[src/rtl/aes_pkg.sv]
// Shared AES constants and types.
//   AES_STATE_BYTES : bytes per AES state (16)
//   INV_SR_IDX      : source byte index for each InvShiftRows output byte k
//   SR_IDX          : source byte index for each ShiftRows output byte k
//   share_byte_t    : one 8-bit share of a state byte
package aes_pkg;

    localparam int unsigned AES_STATE_BYTES = 16;
    localparam int unsigned AES_IDX_W       = 4;

    typedef logic [7:0] share_byte_t;

    typedef enum logic {
        ST_LOAD  = 1'b0,
        ST_DRAIN = 1'b1
    } isr_state_e;

    // Byte index k = r + 4c; entry k = r + 4*((c - r) mod 4)
    localparam logic [AES_IDX_W-1:0] INV_SR_IDX [AES_STATE_BYTES] = '{
        4'd0,  4'd13, 4'd10, 4'd7,
        4'd4,  4'd1,  4'd14, 4'd11,
        4'd8,  4'd5,  4'd2,  4'd15,
        4'd12, 4'd9,  4'd6,  4'd3
    };

    // Byte index k = r + 4c; entry k = r + 4*((c + r) mod 4)
    localparam logic [AES_IDX_W-1:0] SR_IDX [AES_STATE_BYTES] = '{
        4'd0,  4'd5,  4'd10, 4'd15,
        4'd4,  4'd9,  4'd14, 4'd3,
        4'd8,  4'd13, 4'd2,  4'd7,
        4'd12, 4'd1,  4'd6,  4'd11
    };

endpackage

[src/rtl/aes_inv_shift_row_serial.sv]
// Byte-serial, share-parallel InvShiftRows stage for masked AES decryption.
// Collects a 16-byte state in column-major order, then replays it permuted.
//   clk, rst   : clock, asynchronous active-high reset
//   in_valid   : input byte valid
//   in_ready   : block accepts a byte (LOAD phase)
//   in_data    : 8*NUM_SHARES bits, share s at [8*s+7:8*s]
//   out_valid  : output byte valid (DRAIN phase)
//   out_ready  : downstream accepts the byte
//   out_data   : permuted byte, same share layout as in_data
//   out_last   : marks the 16th output byte
//   busy       : a block is partially loaded or being drained
module aes_inv_shift_row_serial
    import aes_pkg::*;
#(
    parameter int unsigned NUM_SHARES = 2
) (
    input  logic                    clk,
    input  logic                    rst,
    input  logic                    in_valid,
    output logic                    in_ready,
    input  logic [8*NUM_SHARES-1:0] in_data,
    output logic                    out_valid,
    input  logic                    out_ready,
    output logic [8*NUM_SHARES-1:0] out_data,
    output logic                    out_last,
    output logic                    busy
);

    localparam int unsigned DW = 8 * NUM_SHARES;

    isr_state_e           r_state;
    isr_state_e           w_state_nxt;
    logic [AES_IDX_W-1:0] r_cnt;
    logic [DW-1:0]        r_buf [AES_STATE_BYTES];

    logic                 w_in_fire;
    logic                 w_out_fire;
    logic                 w_cnt_last;
    logic [AES_IDX_W-1:0] w_rd_idx;
    logic [DW-1:0]        w_rd_word;

    assign w_cnt_last = (r_cnt == AES_IDX_W'(AES_STATE_BYTES - 1));
    assign w_in_fire  = (r_state == ST_LOAD)  && in_valid;
    assign w_out_fire = (r_state == ST_DRAIN) && out_ready;
    assign w_rd_idx   = INV_SR_IDX[r_cnt];
    assign w_rd_word  = r_buf[w_rd_idx];

    // State register
    always_ff @(posedge clk or posedge rst) begin
        if (rst) begin
            r_state <= ST_LOAD;
        end else begin
            r_state <= w_state_nxt;
        end
    end

    // Next-state logic: phase flips on the 16th transfer of each phase
    always_comb begin
        w_state_nxt = r_state;
        case (r_state)
            ST_LOAD:  if (w_in_fire  && w_cnt_last) w_state_nxt = ST_DRAIN;
            ST_DRAIN: if (w_out_fire && w_cnt_last) w_state_nxt = ST_LOAD;
            default:  w_state_nxt = ST_LOAD;
        endcase
    end

    // Byte counter; the 4-bit wrap at 15 coincides with the phase change
    always_ff @(posedge clk or posedge rst) begin
        if (rst) begin
            r_cnt <= '0;
        end else if (w_in_fire || w_out_fire) begin
            r_cnt <= r_cnt + AES_IDX_W'(1);
        end
    end

    // State buffer, cleared on reset so no stale shares survive
    always_ff @(posedge clk or posedge rst) begin
        if (rst) begin
            for (int i = 0; i < int'(AES_STATE_BYTES); i++) begin
                r_buf[i] <= '0;
            end
        end else if (w_in_fire) begin
            r_buf[r_cnt] <= in_data;
        end
    end

    // Outputs decoded from registered state; each share sliced independently
    always_comb begin
        in_ready  = 1'b0;
        out_valid = 1'b0;
        out_last  = 1'b0;
        out_data  = '0;
        busy      = (r_state != ST_LOAD) || (r_cnt != '0);
        case (r_state)
            ST_LOAD: begin
                in_ready = 1'b1;
            end
            ST_DRAIN: begin
                out_valid = 1'b1;
                out_last  = w_cnt_last;
                for (int unsigned s = 0; s < NUM_SHARES; s++) begin
                    out_data[8*s +: 8] = w_rd_word[8*s +: 8];
                end
            end
            default: begin
                in_ready = 1'b0;
            end
        endcase
    end

endmodule

[config.mk]
export PLATFORM = ihp-sg13g2
export DESIGN_NAME = aes_inv_shift_row_serial
export DESIGN_NICKNAME = d
export VERILOG_FILES = /design/src/rtl/aes_pkg.sv /design/src/rtl/aes_inv_shift_row_serial.sv
export SDC_FILE = /design/constraint.sdc
export NUM_CORES = 1
export LEC_CHECK = 0
export ABC_AREA = 1
export BUFFER_PORTS_ARGS = -buffer_cell sg13g2_buf_2
export CELL_PAD_IN_SITES_DETAIL_PLACEMENT = 1
export CELL_PAD_IN_SITES_GLOBAL_PLACEMENT = 2
export CORE_UTILIZATION = 29
export DETAILED_ROUTE_END_ITERATION = 8
export PLACE_DENSITY = 0.71
export SLEW_MARGIN = 40
export SYNTH_ARGS = -nofsm -noshare
export SYNTH_HDL_FRONTEND = slang
export SYNTH_SLANG_ARGS = --single-unit
export TNS_END_PERCENT = 5
[constraint.sdc]
create_clock -name clk -period 5.7 [get_ports clk]
set_input_delay 0.285 -clock clk [delete_from_list [all_inputs] [get_ports clk]]
set_output_delay 0.285 -clock clk [all_outputs]
set_load 0.01 [all_outputs]
=== After elaboration in Yosys (flattened, before gate mapping) ===
Memory sizes are Yosys's and may differ from the RTL's.
Index checks and enable logic that the tools add are counted.

* Register bits: 261
* Latch bits: 0
* Memory bits (writable): 0
* ROM bits: 64
* Input bits: 20
* Output and inout bits: 20
* Logic and storage cells: 50
* Memories kept: 1

{| class="wikitable"
|+ Memories
! memory !! depth !! width !! read ports !! clocked after memory_dff !! write ports !! line !! source
|-
| (name not given) || 16 || 4 || 1 || 0 || 0 || aes_inv_shift_row_serial.sv:45 || <nowiki>assign w_rd_idx = INV_SR_IDX[r_cnt];</nowiki>
|}

* $add $sub $neg: 1
* Multipliers: 0
* Div/mod/pow operators: 0
* Order comparisons: 3
* Eq/ne operators: 1
* Shifts and indexed selects: 0
* Multiplexer cells: 15
* Bitwise operators: 3
* Reductions and logical operators: 8

{| class="wikitable"
|+ Operators with widths
! cell !! number
|-
| bitwise mux 256 bit || 1
|-
| binary-select mux 16 bit (select 4 bit) || 1
|-
| demux 16 bit (select 4 bit) || 1
|-
| two-way mux 16 bit || 4
|-
| greater-or-equal comparator 5 bit, second input constant || 2
|-
| inverter 4 -> 5 bit || 2
|-
| two-way mux 4 bit || 2
|-
| logical AND 1 bit || 5
|-
| < comparator 5 x 1 -> 1 bit, second input constant || 1
|-
| two-way mux 1 bit || 5
|-
| adder 4 x 1 -> 4 bit, second input constant || 1
|-
| == test 4 bit, second input constant || 1
|-
| nonzero test 4 bit || 1
|-
| logical OR 1 bit || 2
|-
| one-hot mux 1 bit (2 select lines) || 1
|-
| inverter 1 bit || 1
|}

=== Longest topological paths before layout ===
Gate-level depths: netlist of run 1.

* Depth in word-level cells: 9
* Depth in mapped cells: 12
* Depth with buffers taken out: 10

=== Worst setup path after synthesis of run 1 ===
Ideal clock, no wire load.

* Kind: register -> output
* From: reg r_cnt[0]
* To: out out_data[9]
* Arrival: 1.014 ns
* Required time: 5.415 ns
* Setup slack: 4.401 ns
* Stages on the path, launching flop included: 10
* Path buffers: 3
* Cells stage by stage: dfrbpq_1 > buf_16 > buf_16 > xor2_1 > buf_8 > a21oi_2 > nand2_2 > nand2_2 > nand2_1 > nor2b_1

* Cells in the longest elaborated chain, start to end: 9

{| class="wikitable"
|+ RTL lines
! element !! line !! source
|-
| start: declaration || aes_inv_shift_row_serial.sv:33 || <nowiki>logic [AES_IDX_W-1:0] r_cnt;</nowiki>
|-
| start signal: assignment || aes_inv_shift_row_serial.sv:72 || <nowiki>r_cnt <= r_cnt + AES_IDX_W'(1);</nowiki>
|-
| inverter 4 -> 5 bit (not written as such) || aes_inv_shift_row_serial.sv:45 ||
|-
| memory read (16 x 4 bit) || n/a ||
|-
| two-way mux 4 bit (not written as such) (2 in series) || aes_inv_shift_row_serial.sv:45 ||
|-
| inverter 4 -> 5 bit (not written as such) || aes_inv_shift_row_serial.sv:46 || <nowiki>assign w_rd_word = r_buf[w_rd_idx];</nowiki>
|-
| binary-select mux 16 bit (select 4 bit) || aes_inv_shift_row_serial.sv:46 ||
|-
| two-way mux 16 bit (not written as such) (2 in series) || aes_inv_shift_row_serial.sv:46 ||
|-
| two-way mux 16 bit || aes_inv_shift_row_serial.sv:94 || <nowiki>case (r_state)</nowiki>
|-
| end: declaration || aes_inv_shift_row_serial.sv:24 || <nowiki>output logic [8*NUM_SHARES-1:0] out_data,</nowiki>
|}

No other way between the ends. The select of a mux whose other input is x is not followed.

=== Worst setup path after layout of run 1 ===
* From: reg r_cnt[0]
* To: out out_data[8]

Same word-level chain as after synthesis.

==> results of run 1 <==
[flip-flops by register name, indices dropped and copies added, names as in the netlist]
| signal | cells |
|---|---|
| r_cnt | 4 |
| r_state | 1 |
| r_buf | 256 |
[kinds of logic after synthesis]
family                    count (synthesis)
buffers and inverters                   139
and+or+nand+nor                         713
AOI/OAI and AO/OA                       339
DFF                                     261
xor gates and xnor gates                  6
[cell usage in the layout (no fill, tap or decap)]
| master | instances |
|---|---|
| nor2b_1 | 98 |
| inv_4 | 3 |
| buf_16 | 49 |
| buf_2 | 39 |
| nor3_1 | 12 |
| nor2_1 | 23 |
| nand2_1 | 418 |
| and2_1 | 1 |
| buf_8 | 1 |
| a22oi_1 | 3 |
| buf_1 | 196 |
| inv_1 | 21 |
| a21oi_1 | 59 |
| xor2_1 | 1 |
| xnor2_1 | 5 |
| nand2b_1 | 2 |
| o21ai_1 | 261 |
| inv_2 | 2 |
| nand3_1 | 64 |
| nor2_2 | 20 |
| nand2_2 | 73 |
| nor2b_2 | 1 |
| nand4_1 | 1 |
| a21oi_2 | 16 |
| dfrbpq_1 | 261 |
| inv_8 | 1 |
[metal layers]
metal   routed length (um)  GRT usage (%)  vias to the layer above
Metal5                   7              0                        -
Metal4                1150         0.0958                        2
Metal3               27300           12.5                      136
Metal2               31300           18.4                     5210
Metal1                   -              -                     5310
[worst max-delay path by stage]
stage	startpoint	endpoint	slack (ns)	cells past startpoint
4_1_cts	r_cnt[0]$_DFFE_PP0P_	out_data[8]	2.93	15
6_report	r_cnt[0]$_DFFE_PP0P_	out_data[8]	2.99	15
3_5_place_dp	r_cnt[0]$_DFFE_PP0P_	out_data[8]	3.25	15
3_3_place_gp	r_cnt[0]$_DFFE_PP0P_	out_data[9]	3.30	15
5_1_grt	r_cnt[0]$_DFFE_PP0P_	out_data[8]	2.73	15
2_1_floorplan	rst	r_buf[0]$_DFFE_PP0P_	0.80	1
[report_power, final]
| part | switching [W] | total [W] | internal [W] |
|---|---|---|---|
| clock network | 0.000606 | 0.00187 | 0.00126 |
| logic | 0.00164 | 0.00251 | 0.000875 |
| registers | 0.000284 | 0.00384 | 0.00356 |
| total | 0.00253 | 0.00823 | 0.00570 |
[per-stage QoR]
stage | util, % | hold WS [ns] | setup WS, ns
after detailed placement | 30.0 | 0.279 | 3.25
after floorplan | - | 0.265 | 0.799
after CTS | 32.8 | 0.161 | 2.93
final | 32.8 | 0.205 | 2.99
after global routing | 32.8 | 0.159 | 2.73
after global placement | 30.0 | 0.275 | 3.30
[cell usage after synthesis, types with 2 or more instances]
library cell	count	area (um^2)
a21oi_2	16	232
xnor2_1	5	72.6
nand2_2	73	795
inv_1	21	114
inv_4	3	32.7
buf_2	30	272
nand2b_1	2	18.1
buf_8	8	189
a22oi_1	3	32.5
buf_16	2	90.7
nor3_1	12	109
buf_4	48	697
inv_2	2	14.5
nor2b_1	98	889
buf_1	24	174
nand3_1	64	581
nand2_1	418	3030
nor2_2	20	218
nor2_1	23	167
dfrbpq_1	261	12800
o21ai_1	261	2370
a21oi_1	59	535
[cell type report]
cell class              count  area, um^2
repair buffers            235        1780
inverters                  27         180
flip-flops and latches    261       12800
fillers                  5630       53400
clock buffers              50        2250
multi-input cells        1058        9100
[critical path, delay by kind of cell, from the launching register on]
family	cells	cell delay (ns)
buffers and inverters	7	1.33
DFF	1	0.19
and+or+nand+nor	8	0.61
==> flow_summary.ini, run 1 <==
[drt]
wire_per_inst_um = 36.6
drcViolationCount = 0
drt_iter0_drc = 552
wl_mm = 59.7
num_vias = 10700
detail-route-antenna-nets = 0
firstDrtPassIters = 4
via_per_inst = 6.53

[floorplan]
initial_core_util_pct = 29.5
taps = 0
pin_count = 40
dieWidth_um = 320
die_h_um = 320
die-area_um2 = 102000
fp-row-count = 74
coreArea_um2 = 79500

[cts]
clock_latency_ns = 0.27
clock-sinks = 261
postCtsSetupBuffers = 0
clk_path_buf_depth = 3
clockRootBuffer = buf_16
post_cts_resized = 0
cts_tree = done
cts-buffers-inserted = 42
path_clk_slew_ns = 0.03
h-tree-depth = 3
hold_buffers = 0

[worst_setup_path]
timing.rr.start = r_cnt[0]$_DFFE_PP0P_
end_kind = output port
regToRegSetupSlack_ns = 3.41
worstPathRequired_ns = 5.41
reg2reg_to = r_buf[229]$_DFFE_PP0P_
cp_common_cell = buf_1
crit_type = register to output port
r2r_cells = 9
worst-path-max-fanout = 8
crit_path_start_kind = register
cp_cell_sequence = buf_1 > inv_2 > nor2_2 > buf_1 > buf_1 > buf_1 > buf_1 > nand2_1 > nor2b_1 > nand2_2 > nand2_2 > nand2_2 > nand2_2 > nor2_2 > buf_2
cp.arrival_ns = 2.42
crit_slowest_cell = buf_1
max_stage_delay_ns = 0.25

[synthesis]
synth_ff_type = dfrbpq_1
synth-simple-area-share_pct = 24.9
muxShareOfSynthArea_pct = 0
post_synth_inst_count = 1458
synth_compound_area_share_pct = 13.5
ys_ff_latch = 261
syn_avg_cell_area_um2 = 16.1
synth_xor_area_share_pct = 0.371
ys_types = 27
ys_seq_area_share_pct = 54.4
synth_fp_nets = 1478
synth_comb_area_leader = simple AND/OR/NAND/NOR gates
mappedNetlistArea_um2 = 23500
yosysWarnings = 1

[finish]
layout-drive-gt1-share_pct = 12.6
fin_nets = 1645
num_antenna_cells = 0
post_layout_nonfiller_instances = 1631
fin_area_um2 = 26100
synthToLayoutAreaGrowth_pct = 11.1

[worst_hold_path]
hold_start = in_data[5]
min_path_type = input pin to register
hold_end = r_buf[21]$_DFFE_PP0P_
hold_depth = 3

[pwr]
p_leak_nw = 3350
irDropWorstVdd_mv = 7.22
p_per_area_nw_per_um2 = 315
finalPower_w = 0.00823

[sta]
fin_crit_sh_pct = 47.5
setup_viol_count_final = 0
final-hold-violation-count = 0
rsz0062_at_grt = false
slew_viol_final = 0
fin_skew_ns = 0.00789
finalSetupTns_ns = 0
slew_headroom_pct = 79.9
fmax_mhz = 369
period_minus_slack_ns = 2.71
tightest_slew_ns = 0.505
drv_fanout = 0

[run_status]
outcome = completed

[place]
port-buffer-count = 39
gp_congestion = 0.450
post-dp-hpwl_mm = 43.8
post_dp_cell_area_um2 = 23800
dp.cells = 1581

[global_route]
grt_pass1_wl_mm = 88.4
antenna_found_initial = 0
grt_pass1_vias = 11400
overflow = 0
grt_use_total_pct = 7.62
grt_max_degree = 9

[run]
drv_cap = 0
(Power assumes the default switching activity.)
==> run 2: changes to the inputs <==
==> constraint.sdc (replaced) <==
create_clock -name clk -period 2.6 [get_ports clk]
set_input_delay 0.13 -clock clk [delete_from_list [all_inputs] [get_ports clk]]
set_output_delay 0.13 -clock clk [all_outputs]
set_load 0.01 [all_outputs]
==> run 2 against run 1 <==
  * First-iteration DRC count is 15% lower
  * Final area is 0.51% higher
  * Via count down 0.56%
  * Clock power up 120%
  * Largest cell class unchanged
  * Largest power group unchanged
  * Hold slack got worse by 0.16 ns
  * Die area stayed put
  * Wire length shrank 3.2%
  * Combinational power is 120% higher
==> flow_summary.ini, run 2 (synthesis gave the netlist of run 1 again) <==
[run_status]
outcome = completed

[cts]
clk_path_buf_depth = 3
clock_latency_ns = 0.27
post_cts_resized = 0
cts_tree = done
cts-buffers-inserted = 42
h-tree-depth = 3
path_clk_slew_ns = 0.03
clock-sinks = 261
hold_buffers = 0
postCtsSetupBuffers = 0
clockRootBuffer = buf_16

[drt]
wire_per_inst_um = 35.2
wl_mm = 57.8
num_vias = 10600
drt_iter0_drc = 467
detail-route-antenna-nets = 0
firstDrtPassIters = 4
via_per_inst = 6.44
drcViolationCount = 0

[sta]
drv_fanout = 0
fmax_mhz = 462
fin_skew_ns = 0.00870
final-hold-violation-count = 0
slew_viol_final = 0
rsz0062_at_grt = false
fin_crit_sh_pct = 83.2
setup_slack_ns = 0.436
finalSetupTns_ns = 0
setup_viol_count_final = 0
slew_headroom_pct = 81.8
period_minus_slack_ns = 2.16
tightest_slew_ns = 0.457

[finish]
synthToLayoutAreaGrowth_pct = 11.6
fin_area_um2 = 26200
layout-drive-gt1-share_pct = 13.2
fin_nets = 1659
regMostFlops = r_buf
final_common_cell = nand2_1
post_layout_nonfiller_instances = 1645
reg.largest.list = r_buf: 256 flops, r_cnt: 4 flops, r_state: 1 flops
largest_reg_flops = 256
mostFrequentLayoutCells = nand2_1, o21ai_1, dfrbpq_1, buf_1, nor2b_1
num_antenna_cells = 0

[pwr]
swShare_pct = 30.4
power_frac_seq_pct = 46.9
p_per_area_nw_per_um2 = 686
internal-power_w = 0.0125
p_sw_w = 0.00547
pwr-share-clk_pct = 22.8
combinationalPowerShare_pct = 30.3
irDropWorstVdd_mv = 14.6
p_leak_nw = 3340

[global_route]
grt_use_total_pct = 7.44
grt_max_degree = 9
grt_pass1_vias = 11500
overflow = 0
grt_pass1_wl_mm = 87.0
antenna_found_initial = 0

[worst_setup_path]
worstPathRequired_ns = 2.47
cp.arrival_ns = 2.03
end_kind = output port
crit_type = register to output port
worst-path-max-fanout = 8
crit_path_start_kind = register

[worst_hold_path]
min_path_type = input pin to register

[place]
post-dp-hpwl_mm = 43.4
preCtsSetupSlack_ns = 0.704
post_dp_cell_area_um2 = 24000
dp.cells = 1595
port-buffer-count = 39
gp_congestion = 0.455

[floorplan]
taps = 0
initial_core_util_pct = 29.5
dieWidth_um = 320
die-area_um2 = 102000
pin_count = 40
fp-row-count = 74
die_h_um = 320
coreArea_um2 = 79500

[run]
drv_cap = 0
run 2: cell types whose count changed in the layout (fill, tap and decap cells not counted):
cell / change
buf_2: +9
buf_1: +3
buf_4: +2
inv_1: -1
inv_2: +1
run 2: worst paths after layout:
check | startpoint | to | slack [ns] | cells past startpoint
min in group asynchronous | rst | r_buf[102]$_DFFE_PP0P_ | 0.15 | 2
max | r_cnt[0]$_DFFE_PP0P_ | out_data[4] | 0.44 | 11
max in group asynchronous | rst | r_buf[227]$_DFFE_PP0P_ | 1.53 | 6
max reg2reg | r_cnt[0]$_DFFE_PP0P_ | r_buf[241]$_DFFE_PP0P_ | 0.75 | 8
min reg2reg | r_buf[120]$_DFFE_PP0P_ | r_buf[120]$_DFFE_PP0P_ | 0.28 | 2
min | in_data[1] | r_buf[81]$_DFFE_PP0P_ | 0.05 | 3
run 2: power by group through the flow:
stage	clock [W]	sequential, W	combinational [W]
after global routing	0.00428	0.00856	0.00614
after detailed placement	0	0.00847	0.00551
final	0.00410	0.00843	0.00546
after CTS	0.00412	0.00844	0.00554
after global placement	0	0.00844	0.00543
after floorplan	0	0.00826	0.00398
run 2: metrics by stage:
stage          util [%]  hold WS, ns  total power, W
2_1_floorplan         -        0.265          0.0122
3_3_place_gp       30.2        0.275          0.0139
3_5_place_dp       30.2        0.279          0.0140
4_1_cts            33.0      0.00723          0.0181
5_1_grt            33.0      0.00182          0.0190
6_report           33.0       0.0458          0.0180
run 2: metal layers:
metal / wire length (um) / part of all wire, % / global-route usage (%) / vias to the layer above
Metal1: - / - / - / 5339
Metal2: 30000 / 52 / 17.6 / 5177
Metal3: 27000 / 47 / 12.5 / 77
Metal4: 833 / 1.4 / 0 / 5
Metal5: 53 / 0.092 / 0 / -
run 2: area by class of cell:
cell class	count	area, um^2
fill	5645	53300
sequential	261	12800
multi-input combinational	1058	9100
clock buffer	50	2250
timing repair buffer	249	1910
inverter	27	181
run 2: worst max-delay path, stage by stage, from the launching register on:
cell and delay [ns]:
dfrbpq_1 0.24, buf_1 0.18, xor2_1 0.43, buf_4 0.27
buf_2 0.19, a21oi_2 0.06, nand2_2 0.05, nand2_2 0.07
nand2_2 0.04, nand2_2 0.05, nor2_2 0.09, buf_2 0.10
==> run 3: changes to the inputs <==
==> constraint.sdc (replaced) <==
create_clock -name clk -period 2.2 [get_ports clk]
set_input_delay 0.11 -clock clk [delete_from_list [all_inputs] [get_ports clk]]
set_output_delay 0.11 -clock clk [all_outputs]
set_load 0.01 [all_outputs]
==> run 3 against run 2 <==
  * Final area increased by 0.91%
  * Sequential share of layout area down 0.44 points
  * Critical path depth is 1 higher
  * Combinational power grew 21%
  * Clock skew barely moved
  * Core utilization increased by 0.30 points
  * Clock power grew 18%
  * Register-to-register slack worse by 0.33 ns
  * Largest cell class unchanged
  * Largest power group unchanged
==> flow_summary.ini, run 3 (synthesis gave the netlist of run 1 again) <==
[run_status]
outcome = completed

[drt]
drcViolationCount = 0
detail-route-antenna-nets = 0
num_vias = 10800
wl_mm = 59.8
via_per_inst = 6.49
firstDrtPassIters = 4
wire_per_inst_um = 35.9
drt_iter0_drc = 463

[worst_setup_path]
cp_cell_sequence = nor2_2 > buf_1 > buf_1 > nand2_1 > nand2_1 > nor2b_1 > nand2_1 > nand2_2 > nand2_1 > nand2_2 > nor2_2 > buf_2
crit_type = register to output port
path_buf_inv = 3
r2r_cells = 7
max_stage_delay_ns = 0.33
timing.rr.start = r_cnt[0]$_DFFE_PP0P_
regToRegSetupSlack_ns = 0.42
cp_common_cell = nand2_1
crit_slowest_cell = nor2_2
crit_path_start_kind = register
crit_family = simple AND/OR/NAND/NOR gates
reg2reg_to = r_buf[117]$_DFFE_PP0P_
cp.arrival_ns = 1.86
worstPathRequired_ns = 2.09
worst-path-max-fanout = 8
end_kind = output port

[finish]
layout-drive-gt1-share_pct = 15.1
regMostFlops = r_buf
reg.largest.list = r_buf: 256 flops, r_cnt: 4 flops, r_state: 1 flops
n_fill_cell = 5609
num_antenna_cells = 0
multi_input_area_um2 = 9110
largest_reg_flops = 256
final_common_cell = nand2_1
synthToLayoutAreaGrowth_pct = 12.7
post_layout_nonfiller_instances = 1664
mostFrequentLayoutCells = nand2_1, o21ai_1, dfrbpq_1, buf_1, nor2b_1
regArea_um2 = 12800
fin_nets = 1678

[cts]
h-tree-depth = 3
clockRootBuffer = buf_16
clock_latency_ns = 0.27
hold_buffers = 0
path_clk_slew_ns = 0.02
cts_tree = done
cts-buffers-inserted = 42
clock-sinks = 261
clk_path_buf_depth = 3

[place]
port-buffer-count = 39
preCtsSetupSlack_ns = 0.127
post-dp-hpwl_mm = 44.9
gp_congestion = 0.449
dp.cells = 1607

[floorplan]
coreArea_um2 = 79500
die_h_um = 320
pin_count = 40
dieWidth_um = 320
initial_core_util_pct = 29.5
fp-row-count = 74
die-area_um2 = 102000
taps = 0

[pwr]
p_leak_nw = 3330
irDropWorstVdd_mv = 31.2
pwr-share-clk_pct = 22.6
internal-power_w = 0.0149
p_sw_w = 0.00657
power_frac_seq_pct = 46.5
combinationalPowerShare_pct = 30.9
swShare_pct = 30.6
p_per_area_nw_per_um2 = 811

[sta]
fmax_mhz = 509
fin_crit_sh_pct = 89.4
period_minus_slack_ns = 1.97
rsz0062_at_grt = false
fin_skew_ns = 0.00872
final-hold-violation-count = 0
slew_viol_final = 0
drv_fanout = 0
setup_viol_count_final = 0
slew_headroom_pct = 82.7
finalSetupTns_ns = 0
tightest_slew_ns = 0.434
setup_slack_ns = 0.234

[worst_hold_path]
min_path_type = input pin to register
hold_depth = 3
hold_start = in_data[11]
hold_end = r_buf[11]$_DFFE_PP0P_

[global_route]
antenna_found_initial = 0
grt_max_degree = 9
grt_pass1_wl_mm = 88.5
grt_pass1_vias = 11500
grt_use_total_pct = 7.65
overflow = 0

[run]
drv_cap = 0
[run 3: changes by cell type in the layout (fill, tap and decap cells not counted), moves of 2 or more]
cell | before | now
nand2_2 | 73 | 75
buf_2 | 48 | 75
nand2_1 | 418 | 416
buf_4 | 2 | 5
buf_1 | 199 | 187
[run 3: worst max-delay path by stage]
stage               slack [ns]                  from  cells after the start              endpoint
floorplan                 0.74                   rst                      1  r_buf[0]$_DFFE_PP0P_
global placement          0.20  r_cnt[0]$_DFFE_PP0P_                      9          out_data[10]
detailed placement        0.13  r_cnt[0]$_DFFE_PP0P_                      9          out_data[10]
CTS                       0.02  r_cnt[0]$_DFFE_PP0P_                     10          out_data[10]
global route              0.04  r_cnt[0]$_DFFE_PP0P_                     12           out_data[5]
finish                    0.23  r_cnt[0]$_DFFE_PP0P_                     12          out_data[10]
[run 3: layer usage]
layer / share of wire, % / global-route usage [%] / wire length [um]
Metal2: 52 / 18.1 / 30900
Metal3: 47 / 12.8 / 28000
Metal4: 1.5 / 0.117 / 904
Metal5: 0 / 0 / 0
[run 3: per-stage QoR]
step | total power (W) | utilization, % | cell area (um^2) | hold slack [ns]
after floorplan | 0.0144 | - | 23500 | 0.265
after global placement | 0.0165 | 30.3 | 24100 | 0.275
after detailed placement | 0.0166 | 30.3 | 24100 | 0.279
after CTS | 0.0215 | 33.2 | 26400 | 0.00468
after global routing | 0.0226 | 33.3 | 26500 | 0.00201
final | 0.0215 | 33.3 | 26500 | 0.0406
[run 3: final cells by class]
cell class | count | area share, %
Timing Repair Buffer | 268 | 8.06
Multi-Input combinational cell | 1058 | 34.4
Inverter | 27 | 0.699
Sequential cell | 261 | 48.3
Clock buffer | 50 | 8.49
[run 3: tightest hold or removal path, stage by stage]
cell	delay [ns]
buf_2	0.06
inv_1	0.04
o21ai_1	0.06
[run 3: repair_timing]
item / in CTS / in global routing
gates resized for setup: 1 / 9
setup buffers: 2 / 5
gates cloned: 0 / 0
endpoints found under the setup margin: 15 / 12
pin swaps: 1 / 1
[run 3: power by group through the flow]
| stage | registers (W) | logic (W) | clock network [W] |
|---|---|---|---|
| finish | 0.00997 | 0.00663 | 0.00485 |
| floorplan | 0.00974 | 0.00470 | 0 |
| global route | 0.0101 | 0.00740 | 0.00505 |
| detailed placement | 0.0100 | 0.00660 | 0 |
| CTS | 0.00998 | 0.00667 | 0.00487 |
| global placement | 0.0100 | 0.00646 | 0 |
